[config.mk]
export PLATFORM = ihp-sg13g2
export DESIGN_NAME = rv_fetch_unit
export DESIGN_NICKNAME = d
export VERILOG_FILES = /design/src/rtl/rv_fetch_pkg.sv /design/src/rtl/rv_fetch_queue.sv /design/src/rtl/rv_fetch_unit.sv
export SDC_FILE = /design/constraint.sdc
export NUM_CORES = 1
export LEC_CHECK = 0
export ABC_AREA = 1
export BUFFER_PORTS_ARGS = -buffer_cell sg13g2_buf_2
export CORE_MARGIN = 20
export CORE_UTILIZATION = 42
export CTS_BUF_LIST = sg13g2_buf_16
export DETAILED_ROUTE_END_ITERATION = 10
export GPL_TIMING_DRIVEN = 0
export PLACE_DENSITY_LB_ADDON = 0.05
export SETUP_SLACK_MARGIN = 0.15
export SYNTH_ARGS = -nofsm -noshare
export SYNTH_HDL_FRONTEND = slang
export SYNTH_SLANG_ARGS = --single-unit
[constraint.sdc]
create_clock -name clk -period 2.3 [get_ports clk]
set_input_delay 0.115 -clock clk [delete_from_list [all_inputs] [get_ports clk]]
set_output_delay 0.115 -clock clk [all_outputs]
set_load 0.02 [all_outputs]
[src/rtl/rv_fetch_pkg.sv]
// rv_fetch_pkg: shared constants and queue entry layout for the instruction fetch front end
package rv_fetch_pkg;
  localparam logic [31:0] RV_NOP              = 32'h0000_0013;
  localparam logic [31:0] RV_DEFAULT_RESET_PC = 32'h0040_0000;
  localparam int          PC_INCR             = 4;
  typedef struct packed {
    logic [31:0] pc;
    logic [31:0] instr;
  } fetch_entry_t;
endpackage

[src/rtl/rv_fetch_queue.sv]
// rv_fetch_queue: synchronous FIFO of fetched {pc, instr} entries
// Ports: clk, reset (async, active-low); i_push/i_data write; i_pop advances head;
//        i_flush empties the queue and dominates push/pop; o_data is the head; o_count occupancy.
module rv_fetch_queue #(
  parameter int WIDTH = 64,
  parameter int DEPTH = 4
) (
  input  logic                   clk,
  input  logic                   reset,
  input  logic                   i_push,
  input  logic [WIDTH-1:0]       i_data,
  input  logic                   i_pop,
  input  logic                   i_flush,
  output logic [WIDTH-1:0]       o_data,
  output logic [$clog2(DEPTH):0] o_count
);
  localparam int AW = $clog2(DEPTH);
  logic [WIDTH-1:0] r_mem [DEPTH];
  logic [AW-1:0]    r_wr, r_rd;
  logic [AW:0]      r_count;
  logic             w_pop, w_push;
  // a push at full is accepted only when the head leaves in the same cycle
  assign w_pop   = i_pop && r_count != '0;
  assign w_push  = i_push && (r_count != (AW+1)'(DEPTH) || w_pop);
  assign o_data  = r_mem[r_rd];
  assign o_count = r_count;
  always_ff @(posedge clk or negedge reset)
    if (!reset) begin
      r_wr    <= '0;
      r_rd    <= '0;
      r_count <= '0;
    end else if (i_flush) begin
      r_wr    <= '0;
      r_rd    <= '0;
      r_count <= '0;
    end else begin
      r_wr    <= r_wr + AW'(w_push);
      r_rd    <= r_rd + AW'(w_pop);
      r_count <= r_count + (AW+1)'(w_push) - (AW+1)'(w_pop);
    end
  always_ff @(posedge clk or negedge reset)
    if (!reset) r_mem <= '{default: '0};
    else if (w_push && !i_flush) r_mem[r_wr] <= i_data;
endmodule

[src/rtl/rv_fetch_unit.sv]
// rv_fetch_unit: decoupled RV32I fetch front end with req/gnt/rvalid memory port and instruction queue
// Ports: clk, reset (async, active-low);
//        imem_req/imem_addr/imem_gnt issue side, imem_rvalid/imem_rdata in-order responses;
//        redirect_valid/redirect_target from EX; id_valid/id_instr/id_pc/id_ready to decode;
//        iq_count reports queue occupancy.
module rv_fetch_unit import rv_fetch_pkg::*; #(
  parameter int                    DATA_WIDTH      = 32,
  parameter int                    ADDR_WIDTH      = 32,
  parameter logic [ADDR_WIDTH-1:0] RESET_PC        = RV_DEFAULT_RESET_PC,
  parameter int                    IQ_DEPTH        = 4,
  parameter int                    MAX_OUTSTANDING = 2
) (
  input  logic                      clk,
  input  logic                      reset,
  output logic                      imem_req,
  output logic [ADDR_WIDTH-1:0]     imem_addr,
  input  logic                      imem_gnt,
  input  logic                      imem_rvalid,
  input  logic [DATA_WIDTH-1:0]     imem_rdata,
  input  logic                      redirect_valid,
  input  logic [ADDR_WIDTH-1:0]     redirect_target,
  output logic                      id_valid,
  output logic [DATA_WIDTH-1:0]     id_instr,
  output logic [ADDR_WIDTH-1:0]     id_pc,
  input  logic                      id_ready,
  output logic [$clog2(IQ_DEPTH):0] iq_count
);
  localparam int CW = $clog2(IQ_DEPTH) + 1;
  logic [ADDR_WIDTH-1:0]            r_fetch_pc, r_resp_pc;
  logic [CW-1:0]                    r_outstanding, r_discard;
  logic [ADDR_WIDTH-1:0]            w_target, w_fetch_pc_nx, w_resp_pc_nx;
  logic [CW-1:0]                    w_outstanding_nx, w_discard_nx;
  logic [CW:0]                      w_level;
  logic                             w_fire, w_push;
  logic [ADDR_WIDTH+DATA_WIDTH-1:0] w_head;
  assign w_target = redirect_target & ~ADDR_WIDTH'(3);
  // granted-but-unanswered requests already own a queue slot, so issue is credit-limited
  assign w_level  = {1'b0, r_outstanding} + {1'b0, iq_count};
  // reset gates the request so it reads 0 while reset is held, not only after the first edge
  assign imem_req = reset && !redirect_valid && r_outstanding < CW'(MAX_OUTSTANDING) &&
                    w_level < (CW+1)'(IQ_DEPTH);
  assign imem_addr = r_fetch_pc;
  assign w_fire    = imem_req && imem_gnt;
  // stale responses from before a redirect are counted off by r_discard
  assign w_push    = imem_rvalid && !redirect_valid && r_discard == '0;
  always_comb begin
    w_fetch_pc_nx    = redirect_valid ? w_target : w_fire ? r_fetch_pc + ADDR_WIDTH'(PC_INCR) : r_fetch_pc;
    w_resp_pc_nx     = redirect_valid ? w_target : w_push ? r_resp_pc + ADDR_WIDTH'(PC_INCR) : r_resp_pc;
    w_outstanding_nx = r_outstanding + CW'(w_fire) - CW'(imem_rvalid);
    w_discard_nx     = redirect_valid ? r_outstanding - CW'(imem_rvalid) :
                       (imem_rvalid && r_discard != '0) ? r_discard - CW'(1) : r_discard;
  end
  always_ff @(posedge clk or negedge reset)
    if (!reset) begin
      r_fetch_pc    <= RESET_PC;
      r_resp_pc     <= RESET_PC;
      r_outstanding <= '0;
      r_discard     <= '0;
    end else begin
      r_fetch_pc    <= w_fetch_pc_nx;
      r_resp_pc     <= w_resp_pc_nx;
      r_outstanding <= w_outstanding_nx;
      r_discard     <= w_discard_nx;
    end
  rv_fetch_queue #(
    .WIDTH (ADDR_WIDTH + DATA_WIDTH),
    .DEPTH (IQ_DEPTH)
  ) u_queue (
    .clk     (clk),
    .reset   (reset),
    .i_push  (w_push),
    .i_data  ({r_resp_pc, imem_rdata}),
    .i_pop   (id_valid && id_ready),
    .i_flush (redirect_valid),
    .o_data  (w_head),
    .o_count (iq_count)
  );
  assign id_valid = iq_count != '0;
  assign id_pc    = id_valid ? w_head[DATA_WIDTH +: ADDR_WIDTH] : '0;
  assign id_instr = id_valid ? w_head[DATA_WIDTH-1:0] : DATA_WIDTH'(RV_NOP);
endmodule

## Word-level counts from Yosys, hierarchy flattened

Cells that the tools add are included.
Widths: inputs -> output; s select.

- Bits in registers: 333
- Bits in latches: 0
- Memory bits (writable): 0
- ROM bits: 0
- Input bits: 70
- Output and inout bits: 101
- Logic and storage cells: 67
- Memories kept: 0

- Add/subtract/negate cells: 11
- $mul: 0
- Divide/modulo/power cells: 0
- $lt $le $gt $ge: 5
- Equal/unequal tests: 1
- Shift-type cells: 0
- Multiplexer cells: 17
- Bitwise gates (word level): 2
- Reduce and logical (&&, ||, !) cells: 20

Operators by type and width:

| cell | number |
|---|---|
| $bwmux 256 | 1 |
| $mux 32 | 6 |
| $mux 64 | 3 |
| $bmux 64 s2 | 1 |
| $demux 64 s2 | 1 |
| $add 32x3->32 const B | 2 |
| $logic_and 1x1->1 | 12 |
| $mux 3 | 3 |
| $sub 3x1->3 | 3 |
| $add 3x1->3 | 2 |
| $ge 3x3->1 const B | 2 |
| $not 2->3 | 2 |
| $reduce_bool 2->1 | 3 |
| $reduce_bool 3->1 | 2 |
| $add 2x1->2 | 2 |
| $add 3x3->4 | 1 |
| $lt 4x3->1 const B | 1 |
| $mux 2 | 2 |
| $logic_not 3->1 | 1 |
| $lt 3x1->1 const B | 1 |
| $lt 3x2->1 const B | 1 |
| $ne 3x3->1 const B | 1 |
| $sub 3x1->3 const B | 1 |
| $logic_not 1->1 | 1 |
| $logic_or 1x1->1 | 1 |

## Logic depth before layout (Yosys ltp)

Gate-level depths: netlist of the first run.

- Depth in word-level cells: 8
- Depth in mapped cells: 16
- Depth with buffers taken out: 15

## Cells and area by module

From an unflattened synthesis of the first run, not the netlist that was laid out.

- Cell total of the unflattened synthesis: 1844
- Area total of the unflattened synthesis: 29730.4 um^2

Modules (own cells, without submodules):

| module | instances | cells an instance | area each (um^2) | sequential area each (um^2) |
|---|---|---|---|---|
| rv_fetch_queue | 1 | 1305 | 22262.1 | 12884.1 |
| rv_fetch_unit | 1 | 539 | 7468.3 | 3233.3 |

## Least setup slack after synthesis of the first run

OpenSTA, ideal clock, no wires.

- Path type: register to register
- Start point: reg r_fetch_pc[2], in the netlist imem_addr[2]
- End point: reg r_fetch_pc[30], in the netlist imem_addr[30]
- Setup time: 128 ps
- Data arrival time: 2207 ps
- Data required time: 2172 ps
- Slack: -36 ps
- Stages on the path, launching flop included: 15
- Buffers on the path: 1
- Clock period less this slack: 2336 ps
- Cells stage by stage: dfrbpq_1 -> nand3_1 -> nor3_2 -> nand4_1 -> nor3_2 -> nand4_1 -> nor3_2 -> nand4_1 -> buf_4 -> nor3_2 -> nand4_1 -> nor3_2 -> nand2_1 -> xor2_1 -> o21ai_1

- Longest elaborated chain between the ends: 3

RTL lines:

| item | line | source |
|---|---|---|
| start: declaration | rv_fetch_unit.sv:29 | `logic [ADDR_WIDTH-1:0] r_fetch_pc, r_resp_pc;` |
| start signal: assignment | rv_fetch_unit.sv:60 | `r_fetch_pc <= w_fetch_pc_nx;` |
| $add 32x3->32 | rv_fetch_unit.sv:47 | `w_fetch_pc_nx = redirect_valid ? w_target : w_fire ? r_fetch_pc + ADDR_WIDTH'(PC_INCR) : r_fetch_pc;` |
| $mux 32 (2 in series) | rv_fetch_unit.sv:47 |  |

Every way passes these cells. The select of a mux whose other input is x is not followed.
A chain may end at the register's enable or synchronous reset.

## Worst setup path in the final report of the first run

- Start point: reg r_fetch_pc[4], in the netlist imem_addr[4]
- End point: reg r_fetch_pc[16], in the netlist imem_addr[16]

Same word-level chain as after synthesis.

==> results.md, run 1 <==
* Crit path time final at 2470 ps
* Main combinational cell family by area after synthesis: simple AND/OR/NAND/NOR gates
* Critical Path RT at 2440 ps
* Drt initial violations at 741
* Slowest stage delay, CP at 180 ps
* R2R depth at 26
* TNS Setup at -759 ps
* Crit path launch: imem_addr[4]
* Buf/Inv on CP at 18
* Tapcells at 0
* Placed cell area at 31,200 sq um
* Number of antenna repair diodes at 0
* Cell count after synthesis at 1,853
* Cell count after placement at 2,193
* DIE HEIGHT at 300 um
* Status: finished, violations left
* Routed len/inst at 32.7 um
* Most frequent cells after synthesis: 360 x o21ai_1, 337 x nand2_1, 321 x dfrbpq_1, 170 x inv_1, 166 x a21oi_1
* Post-Route WL at 77,600 um
* Die area at 90,100 sq um
* # Max-Cap Violations at 0
* Slew @ Worst Pin at 327 ps
* Multiplexer share of the synthesized area at 0
* Max-fanout violation count at 0
* Worst path top cell family by delay: buffers and inverters
* PwrDens at 540 nW/um^2
* Total leakage power at 2160 nW
* Xor and xnor area share after synthesis at 0.0128
* Number of global-route vias before repair at 15,100
* Combinational Power Share at 0.227
* Fin nets at 2,437
* Worst skew pair latency at 270 ps
* Hold Vio Cnt, Final at 0
* Yosys top cell by area: dfrbpq_1
* Critical Path Sink: imem_addr[16]
* Yosys warns at 1
* Final setup viols at 8
* Clock-pin transition on the worst setup and hold timing paths at 30 ps
* Switching pwr at 4.90 mW
* Top cells by area, synth: dfrbpq_1 55%, o21ai_1 11%, nand2_1 8.6%
* Max Fclk at 0.406 GHz
* Synthesis-stage register bit count at 321
* P&R area growth vs syn at 23.3%
* PortBufs at 163
* CTS tree: done
* Post-synth top area share at 0.553
* TritonCTS Buffers at 50
* Internal power at 14.0 mW
* Critical Path AT at 2610 ps
* Vias per cell at 6.31
* H-Tree Depth at 3
* Post-synthesis simple-gate area fraction at 0.185
* Power share of the sequential group at 0.485
* Final setup margin at -166 ps
* Antenna-violating nets left at 0
* First-pass GRT wire length at 113,000 um
* Worst R2R End: imem_addr[16]
* Fill cells at 3,884
* DIE WIDTH at 300 um
* Critical-path top delay cell: dfrbpq_2
* CP Capture Type: register
* Hold WC Path Type: in -> reg
* CP max FO at 3
* Clk pwr share at 0.289
* DRC Markers at 0
* Clock buffer depth at 3
* Final GP Congestion at 0.517
* Via count at 15,000
* Primary FF master, synth: dfrbpq_1
* RSZ-0062 raised after global routing: yes
* CP Class: reg -> reg
* Initial Utilization at 0.426
* Compound-Gate Fraction of Synth Area at 0.182
* Worst reg2reg startpoint: imem_addr[4]
* Max_slew headroom at 0.870
* Global Route Usage Sum at 0.110
* Largest net degree at the start of global routing at 9
* R2r setup slk at -170 ps
* Syn Area/Cell at 15.3 sq um
* Max Slew Vio Count at 0
* Initial antenna violation count at 0
* Mapped cell area at 28,400 sq um
* Overflow after GRT at 0
* Non-Filler Instances at 2,374
* Layout Skew at 5.85 ps
* Layout cell share with drive strength beyond 1 at 0.136
* CP Depth at 26
* Unique masters post-synth at 25
* Failing checks: negative setup slack
* Clock sink count at 321
* CORE AREA at 66,700 sq um
* Initial DRT Pass Iterations at 5
* Switching Share at 0.259
* Crit path launch type: register
* Final instance area at 35,100 sq um
* Most used cell, CP: buf_1
* IO Pins at 171
* Pwr Total at 18.9 mW
* Most common cell in the synthesized netlist: o21ai_1
* Num rows at 68
* Tcrit/Tclk final at 1.07
* Hpwl dp at 58,200 um
* Seq/Total Area, Yosys at 0.553
* VDD IR-drop max at 0.0152 V
* CTS root buf: buf_16
==> worst min-delay path: cells and delay by family <==
kind	cells	cell delay, ps
compound gates	1	50
simple gates	1	40
buf+inv	1	70
==> sequential cells by signal, indices dropped and copies added (netlist names) <==
register / count
imem_addr: 30
u_queue.r_mem: 248
r_discard: 3
u_queue.o_count: 3
r_outstanding: 3
u_queue.r_rd: 2
r_resp_pc: 30
u_queue.r_wr: 2
==> layer usage <==
layer / vias up / GRT usage / routed length [um]
Metal5: - / 0 / 102
Metal4: 6 / 0.00262 / 3110
Metal3: 396 / 0.179 / 35000
Metal2: 7138 / 0.266 / 39400
Metal1: 7446 / - / -
==> worst min path at each step <==
stage                       startpoint                  to  depth (start not counted)
floorplan                        reset       imem_addr[10]                          0
global placement    u_queue.r_mem[239]  u_queue.r_mem[239]                          2
detailed placement  u_queue.r_mem[145]  u_queue.r_mem[145]                          2
CTS                 redirect_target[9]        r_resp_pc[9]                          3
global route        redirect_target[9]        r_resp_pc[9]                          3
finish              redirect_target[9]        r_resp_pc[9]                          3
==> placed cells by master (no fill, tap or decap), drive strengths merged, types with 3 or more instances in the layout <==
master       instances
o21ai              360
nand2b             126
nand3b               6
a21o                 3
nor2                25
xor2                 4
a22oi               35
nand2              338
dfrbpq             321
nand4               18
nor3                23
inv                171
buf                644
nand3               98
a21oi              166
nor2b                3
dlygate4sd3          5
tielo                4
xnor2               21
==> power by group through the flow <==
stage	combinational (mW)	sequential [mW]	clock (mW)
after floorplan	2.38	9.20	0
after global placement	3.93	9.31	0
after detailed placement	4.21	9.23	0
after CTS	4.29	9.18	5.49
after global routing	4.73	9.24	5.68
final	4.29	9.18	5.47
==> timing repair <==
action | in CTS | in global routing
setup endpoints to repair | 287 | 216
hold buffers | 5 | 0
hold endpoints to repair | 5 | 0
pin swaps | 34 | 44
gates cloned | 0 | 0
setup buffers | 96 | 21
resized for setup | 44 | 49
==> cells by family after synthesis <==
kind of cell / Yosys count
other: 1
AND/OR/NAND/NOR: 640
XOR/XNOR: 25
buffers and inverters: 302
flip-flops: 321
AO/OA/AOI/OAI: 564
==> metrics by stage <==
| stage | util | setup WS, ps | hold WS [ps] |
|---|---|---|---|
| floorplan | - | 28.3 | 212 |
| global placement | 0.449 | -3100 | 275 |
| detailed placement | 0.468 | -453 | 279 |
| CTS | 0.521 | -9.71 | 3.00 |
| global route | 0.526 | -289 | 17.2 |
| finish | 0.526 | -166 | 42.3 |
==> layout make-up <==
type | count | area (sq um) | share of cell area
tie cells | 4 | 29.0 | 0.000828
flip-flops and latches | 321 | 15700 | 0.449
inverters | 170 | 936 | 0.0267
repair buffers | 459 | 3830 | 0.109
plain buffers | 132 | 978 | 0.0279
clock inverters | 1 | 5.44 | 0.000155
multi-input cells | 1229 | 10900 | 0.312
clock buffers | 58 | 2630 | 0.0750
(Power assumes the default switching activity.)
==> run 2: changes to the inputs <==
--- a/config.mk
+++ b/config.mk
@@ -5,7 +5,6 @@
 export SDC_FILE = /design/constraint.sdc
 export NUM_CORES = 1
 export LEC_CHECK = 0
-export ABC_AREA = 1
 export BUFFER_PORTS_ARGS = -buffer_cell sg13g2_buf_2
 export CORE_MARGIN = 20
 export CORE_UTILIZATION = 42
==> constraint.sdc (replaced) <==
create_clock -name clk -period 3.14 [get_ports clk]
set_input_delay 0.157 -clock clk [delete_from_list [all_inputs] [get_ports clk]]
set_output_delay 0.157 -clock clk [all_outputs]
set_load 0.02 [all_outputs]
==> results.md, run 2 <==
* R2R depth at 11
* Tapcells at 0
* Vias per cell at 6.61
* Max Slew Vio Count at 0
* Die area at 90,100 sq um
* Fin nets at 1,606
* Worst reg2reg startpoint: u_queue.o_count[1]
* Hold Vio Cnt, Final at 0
* Layout Skew at 8.96 ps
* Critical Path Sink: id_instr[28]
* CP max FO at 8
* CORE AREA at 66,700 sq um
* Yosys warns at 1
* CTS root buf: buf_16
* P&R area growth vs syn at 17.7%
* Cell count after placement at 1,484
* Clock buffer depth at 3
* Final instance area at 33,500 sq um
* Placed cell area at 30,800 sq um
* CP Class: reg -> out
* Post-Route WL at 58,700 um
* Most common cell in the synthesized netlist: dfrbpq_1
* Initial DRT Pass Iterations at 4
* IO Pins at 171
* Non-Filler Instances at 1,543
* Number of global-route vias before repair at 11,500
* Hpwl dp at 44,300 um
* Largest register by flop count: u_queue.r_mem
* Crit path launch type: register
* Cell count after synthesis at 1,195
* Worst R2R End: imem_addr[5]
* Num rows at 68
* DRC Markers at 0
* Post-synth top area share at 0.553
* Largest net degree at the start of global routing at 9
* Critical Path RT at 2980 ps
* PortBufs at 161
* Max Fclk at 0.449 GHz
* Clock-pin transition on the worst setup and hold timing paths at 30 ps
* Crit path time final at 2230 ps
* Initial Utilization at 0.426
* Final setup margin at 912 ps
* Seq/Total Area, Yosys at 0.553
* RSZ-0062 raised after global routing: no
* Status: finished clean
* Final GP Congestion at 0.528
* CP Capture Type: output port
* Mapped cell area at 28,400 sq um
* Unique masters post-synth at 37
* Critical Path AT at 2070 ps
* Pre-CTS WS at 670 ps
* # Max-Cap Violations at 0
* Routed len/inst at 38.1 um
* Top cells by area, synth: dfrbpq_1 55%, mux2_1 17%, mux4_1 8.3%
* CTS tree: done
* Gates resized, CTS repair at 0
* Post-CTS Hold Fix Bufs at 0
* Global Route Usage Sum at 0.0841
* First-pass GRT wire length at 86,700 um
* Fill cells at 3,597
* Yosys top cell by area: dfrbpq_1
* DIE WIDTH at 300 um
* Antenna-violating nets left at 0
* Max-fanout violation count at 0
* Via count at 10,200
* Setup Buffers After CTS at 0
* Sequential Area at 15,700 sq um
* H-Tree Depth at 3
* Leading cell type in the layout, fill and taps excluded: dfrbpq_1
* Drt initial violations at 414
* Slew @ Worst Pin at 472 ps
* VDD IR-drop max at 0.0112 V
* Total leakage power at 2330 nW
* Worst skew pair latency at 280 ps
* PwrDens at 392 nW/um^2
* Final setup viols at 0
* Overflow after GRT at 0
* TritonCTS Buffers at 50
* DIE HEIGHT at 300 um
* Max_slew headroom at 0.812
* Syn Area/Cell at 23.8 sq um
* Most frequent cells in the layout: 321 x dfrbpq_1, 274 x mux2_1, 193 x buf_1
* Number of antenna repair diodes at 0
* Primary FF master, synth: dfrbpq_1
* Clock sink count at 321
* Tcrit/Tclk final at 0.710
* Max reg flops at 248
* Crit path launch: u_queue.r_rd[0]
* Most frequent cells after synthesis: 321 x dfrbpq_1, 274 x mux2_1, 77 x and2_1, 68 x buf_1, 62 x mux4_1
* Area of the multi-input gates at 11,300 sq um
* Hold WC Path Type: in -> reg
* Layout cell share with drive strength beyond 1 at 0.184
* Synthesis-stage register bit count at 321
* R2r setup slk at 1330 ps
* Initial antenna violation count at 0
run 2: power breakdown:
part	switching [mW]	total [mW]	internal, mW
logic	0.858	2.06	1.20
clock network	1.29	3.98	2.68
registers	0.304	7.08	6.77
run 2: cell type report:
type | count | share of cell area
buffer | 123 | 0.0383
clock inverter | 1 | 0.000163
sequential | 321 | 0.470
clock buffer | 58 | 0.0786
tie | 4 | 0.000868
inverter | 24 | 0.00390
multi-input combinational | 726 | 0.337
timing repair buffer | 286 | 0.0708
run 2: kinds of logic (layout without fill, tap and decap cells):
family | after synthesis | after routing | synth area share
multiplexers | 336 | 336 | 0.258
flip-flops | 321 | 321 | 0.553
AND/OR/NAND/NOR | 281 | 281 | 0.0939
buffers and inverters | 147 | 492 | 0.0497
AO/OA/AOI/OAI | 63 | 63 | 0.0216
XOR/XNOR | 46 | 46 | 0.0235
other | 1 | 4 | 0.000255
run 2: how the worst min path moves through the flow:
stage / start / cells after the start / endpoint / slack, ps
floorplan: reset / 0 / imem_addr[10] / 250
global placement: u_queue.r_mem[70] / 1 / u_queue.r_mem[70] / 310
detailed placement: u_queue.r_mem[223] / 1 / u_queue.r_mem[223] / 310
CTS: redirect_target[7] / 3 / r_resp_pc[7] / 40
global route: imem_rdata[24] / 2 / u_queue.r_mem[24] / 30
finish: redirect_target[19] / 3 / r_resp_pc[19] / 80
run 2: metal layers:
layer | share of wire | vias to the layer above | track usage | wire [um]
Metal3 | 0.48 | 87 | 0.145 | 28200
Metal2 | 0.51 | 4836 | 0.194 | 29900
Metal1 | - | 5274 | - | -
Metal4 | 0.011 | 0 | 0.00162 | 622
Metal5 | 0 | - | 0 | 0
run 2: critical path, stage by stage, from the launching register on:
cell	delay [ps]
dfrbpq_1	170
buf_2	90
buf_1	330
buf_1	260
buf_1	420
mux4_1	340
and2_1	90
buf_2	100
run 2: through the flow:
stage	util	total power, mW	hold WS (ps)	setup TNS (ps)
finish	0.501	13.1	75.6	0
global route	0.501	13.5	31.1	0
CTS	0.501	13.2	38.8	0
detailed placement	0.462	9.20	309	0
global placement	0.448	9.20	308	-465090
floorplan	-	8.53	254	0
==> run 3: changes to the inputs <==
==> constraint.sdc (replaced) <==
create_clock -name clk -period 2 [get_ports clk]
set_input_delay 0.1 -clock clk [delete_from_list [all_inputs] [get_ports clk]]
set_output_delay 0.1 -clock clk [all_outputs]
set_load 0.02 [all_outputs]
==> results.md, run 3 (synthesized netlist as in run 2, its figures left out) <==
* Max-fanout violation count at 0
* Vias per cell at 6.54
* CP max FO at 8
* Tcrit/Tclk final at 0.868
* Number of antenna repair diodes at 0
* Tapcells at 0
* Max_slew headroom at 0.820
* Slew @ Worst Pin at 452 ps
* CTS root buf: buf_16
* Buf/Inv on CP at 5
* DRC Markers at 0
* Crit path time final at 1740 ps
* Antenna-violating nets left at 0
* Fin nets at 1,636
* Hold Vio Cnt, Final at 0
* H-Tree Depth at 3
* Final hold slack at 29.7 ps
* Wl on Metal2 at 29,900 um
* DIE WIDTH at 300 um
* Critical-path top delay cell: buf_1
* CP Class: reg -> reg
* Most frequent cells in the layout: 321 x dfrbpq_1, 274 x mux2_1, 221 x buf_2
* VDD IR-drop max at 0.0176 V
* Global Route Usage Sum at 0.0843
* Num rows at 68
* CP Capture Type: register
* Leading cell type in the layout, fill and taps excluded: dfrbpq_1
* Worst reg2reg startpoint: u_queue.o_count[2]
* Worst path top cell family by delay: buffers and inverters
* Status: finished clean
* Crit path launch: u_queue.o_count[2]
* IO Pins at 171
* Crit-path cells: buf_2 -> inv_1 -> nor4_1 -> nor3_1 -> nand3_1 -> buf_2 -> buf_4 -> buf_1 -> mux2_1
* Final setup viols at 0
* Crit path launch type: register
* Most used cell, CP: buf_2
* Clock buffer depth at 3
* DIE HEIGHT at 300 um
* PortBufs at 161
* Initial DRT Pass Iterations at 7
* TritonCTS Buffers at 50
* Slowest stage delay, CP at 240 ps
* Pre-CTS WS at -413 ps
* Clock sink count at 321
* # Max-Cap Violations at 0
* Final setup margin at 263 ps
* Area of the multi-input gates at 11,300 sq um
* Setup Buffers After CTS at 0
* Initial antenna violation count at 0
* Overflow after GRT at 0
* Max reg flops at 248
* Worst skew pair latency at 280 ps
* First-pass GRT wire length at 87,000 um
* Max Fclk at 0.576 GHz
* Hpwl dp at 44,300 um
* Metal4 WL post-DR at 806 um
* Max Slew Vio Count at 0
* Routed len/inst at 37.4 um
* PwrDens at 605 nW/um^2
* Via count at 10,300
* Hold WC Path Type: in -> reg
* Die area at 90,100 sq um
* CTS tree: done
* Hold path startpoint: redirect_target[21]
* Number of global-route vias before repair at 11,600
* Fill cells at 3,556
* Total leakage power at 2310 nW
* Final GP Congestion at 0.528
* Critical Path AT at 1890 ps
* CORE AREA at 66,700 sq um
* Largest net degree at the start of global routing at 9
* Metal3 WL at 28,200 um
* RSZ-0062 raised after global routing: yes
* Post-Route WL at 58,800 um
* Initial Utilization at 0.426
* Sequential Area at 15,700 sq um
* Drt initial violations at 419
* Critical Path RT at 2150 ps
* Layout Skew at 8.84 ps
* Layout cell share with drive strength beyond 1 at 0.207
* Largest register by flop count: u_queue.r_mem
* Clock-pin transition on the worst setup and hold timing paths at 30 ps
* P&R area growth vs syn at 19.8%
==> run 3: worst register-to-register path, stage by stage (launching register included) <==
cell and delay [ps]:
dfrbpq_1 220, buf_2 150, inv_1 60, nor4_1 220, nor3_1 100, nand3_1 60, buf_2 190, buf_4 160
buf_1 240, mux2_1 220
==> run 3: area by class of cell <==
class | instances | area share
inverter | 24 | 0.00400
clock inverter | 1 | 0.000160
buffer | 123 | 0.0378
timing repair buffer | 316 | 0.0867
multi-input combinational | 726 | 0.332
tie | 4 | 0.000852
sequential | 321 | 0.462
clock buffer | 58 | 0.0772
==> run 3: final timing paths <==
| check | end | slack [ps] | cells past startpoint |
|---|---|---|---|
| worst min register to register | u_queue.r_mem[135] | 310 | 1 |
| worst max-delay path | u_queue.r_mem[155] | 260 | 9 |
| worst min-delay path | r_resp_pc[21] | 30 | 3 |
| max in group asynchronous | u_queue.r_mem[144] | 910 | 6 |
| min in group asynchronous | r_resp_pc[7] | 310 | 2 |
| worst max register to register | u_queue.r_mem[155] | 260 | 9 |
==> run 3: stage by stage <==
step           instance area, sq um   util  setup TNS [ps]  total power [mW]  instances
6_report                      34100  0.510               0              20.6       1573
5_1_grt                       34100  0.510               0              21.3       1573
4_1_cts                       33800  0.507               0              20.7       1563
3_5_place_dp                  30800  0.462           -6940              14.4       1484
3_3_place_gp                  29900  0.448         -849490              14.4       1359
2_1_floorplan                 28500      -               0              13.4       1198
==> run 3: metal layers <==
metal | part of all wire | vias to the layer above | global-route usage
Metal4 | 0.014 | 2 | 0.00157
Metal3 | 0.48 | 96 | 0.145
Metal1 | - | 5324 | -
Metal5 | 0.000034 | - | 0
Metal2 | 0.51 | 4872 | 0.195
==> run 3: timing repair <==
action,in CTS,in global routing
cloned,0,0
hold buffers,20,10
endpoints found under the setup margin,78,209
resized for setup,17,31
hold endpoints to repair,39,17
==> run 3: power breakdown <==
| group | internal (mW) | total [mW] | switching, mW |
|---|---|---|---|
| Combinational | 1.92 | 3.27 | 1.35 |
| Sequential | 10.6 | 11.1 | 0.477 |
| Clock | 4.21 | 6.24 | 2.02 |
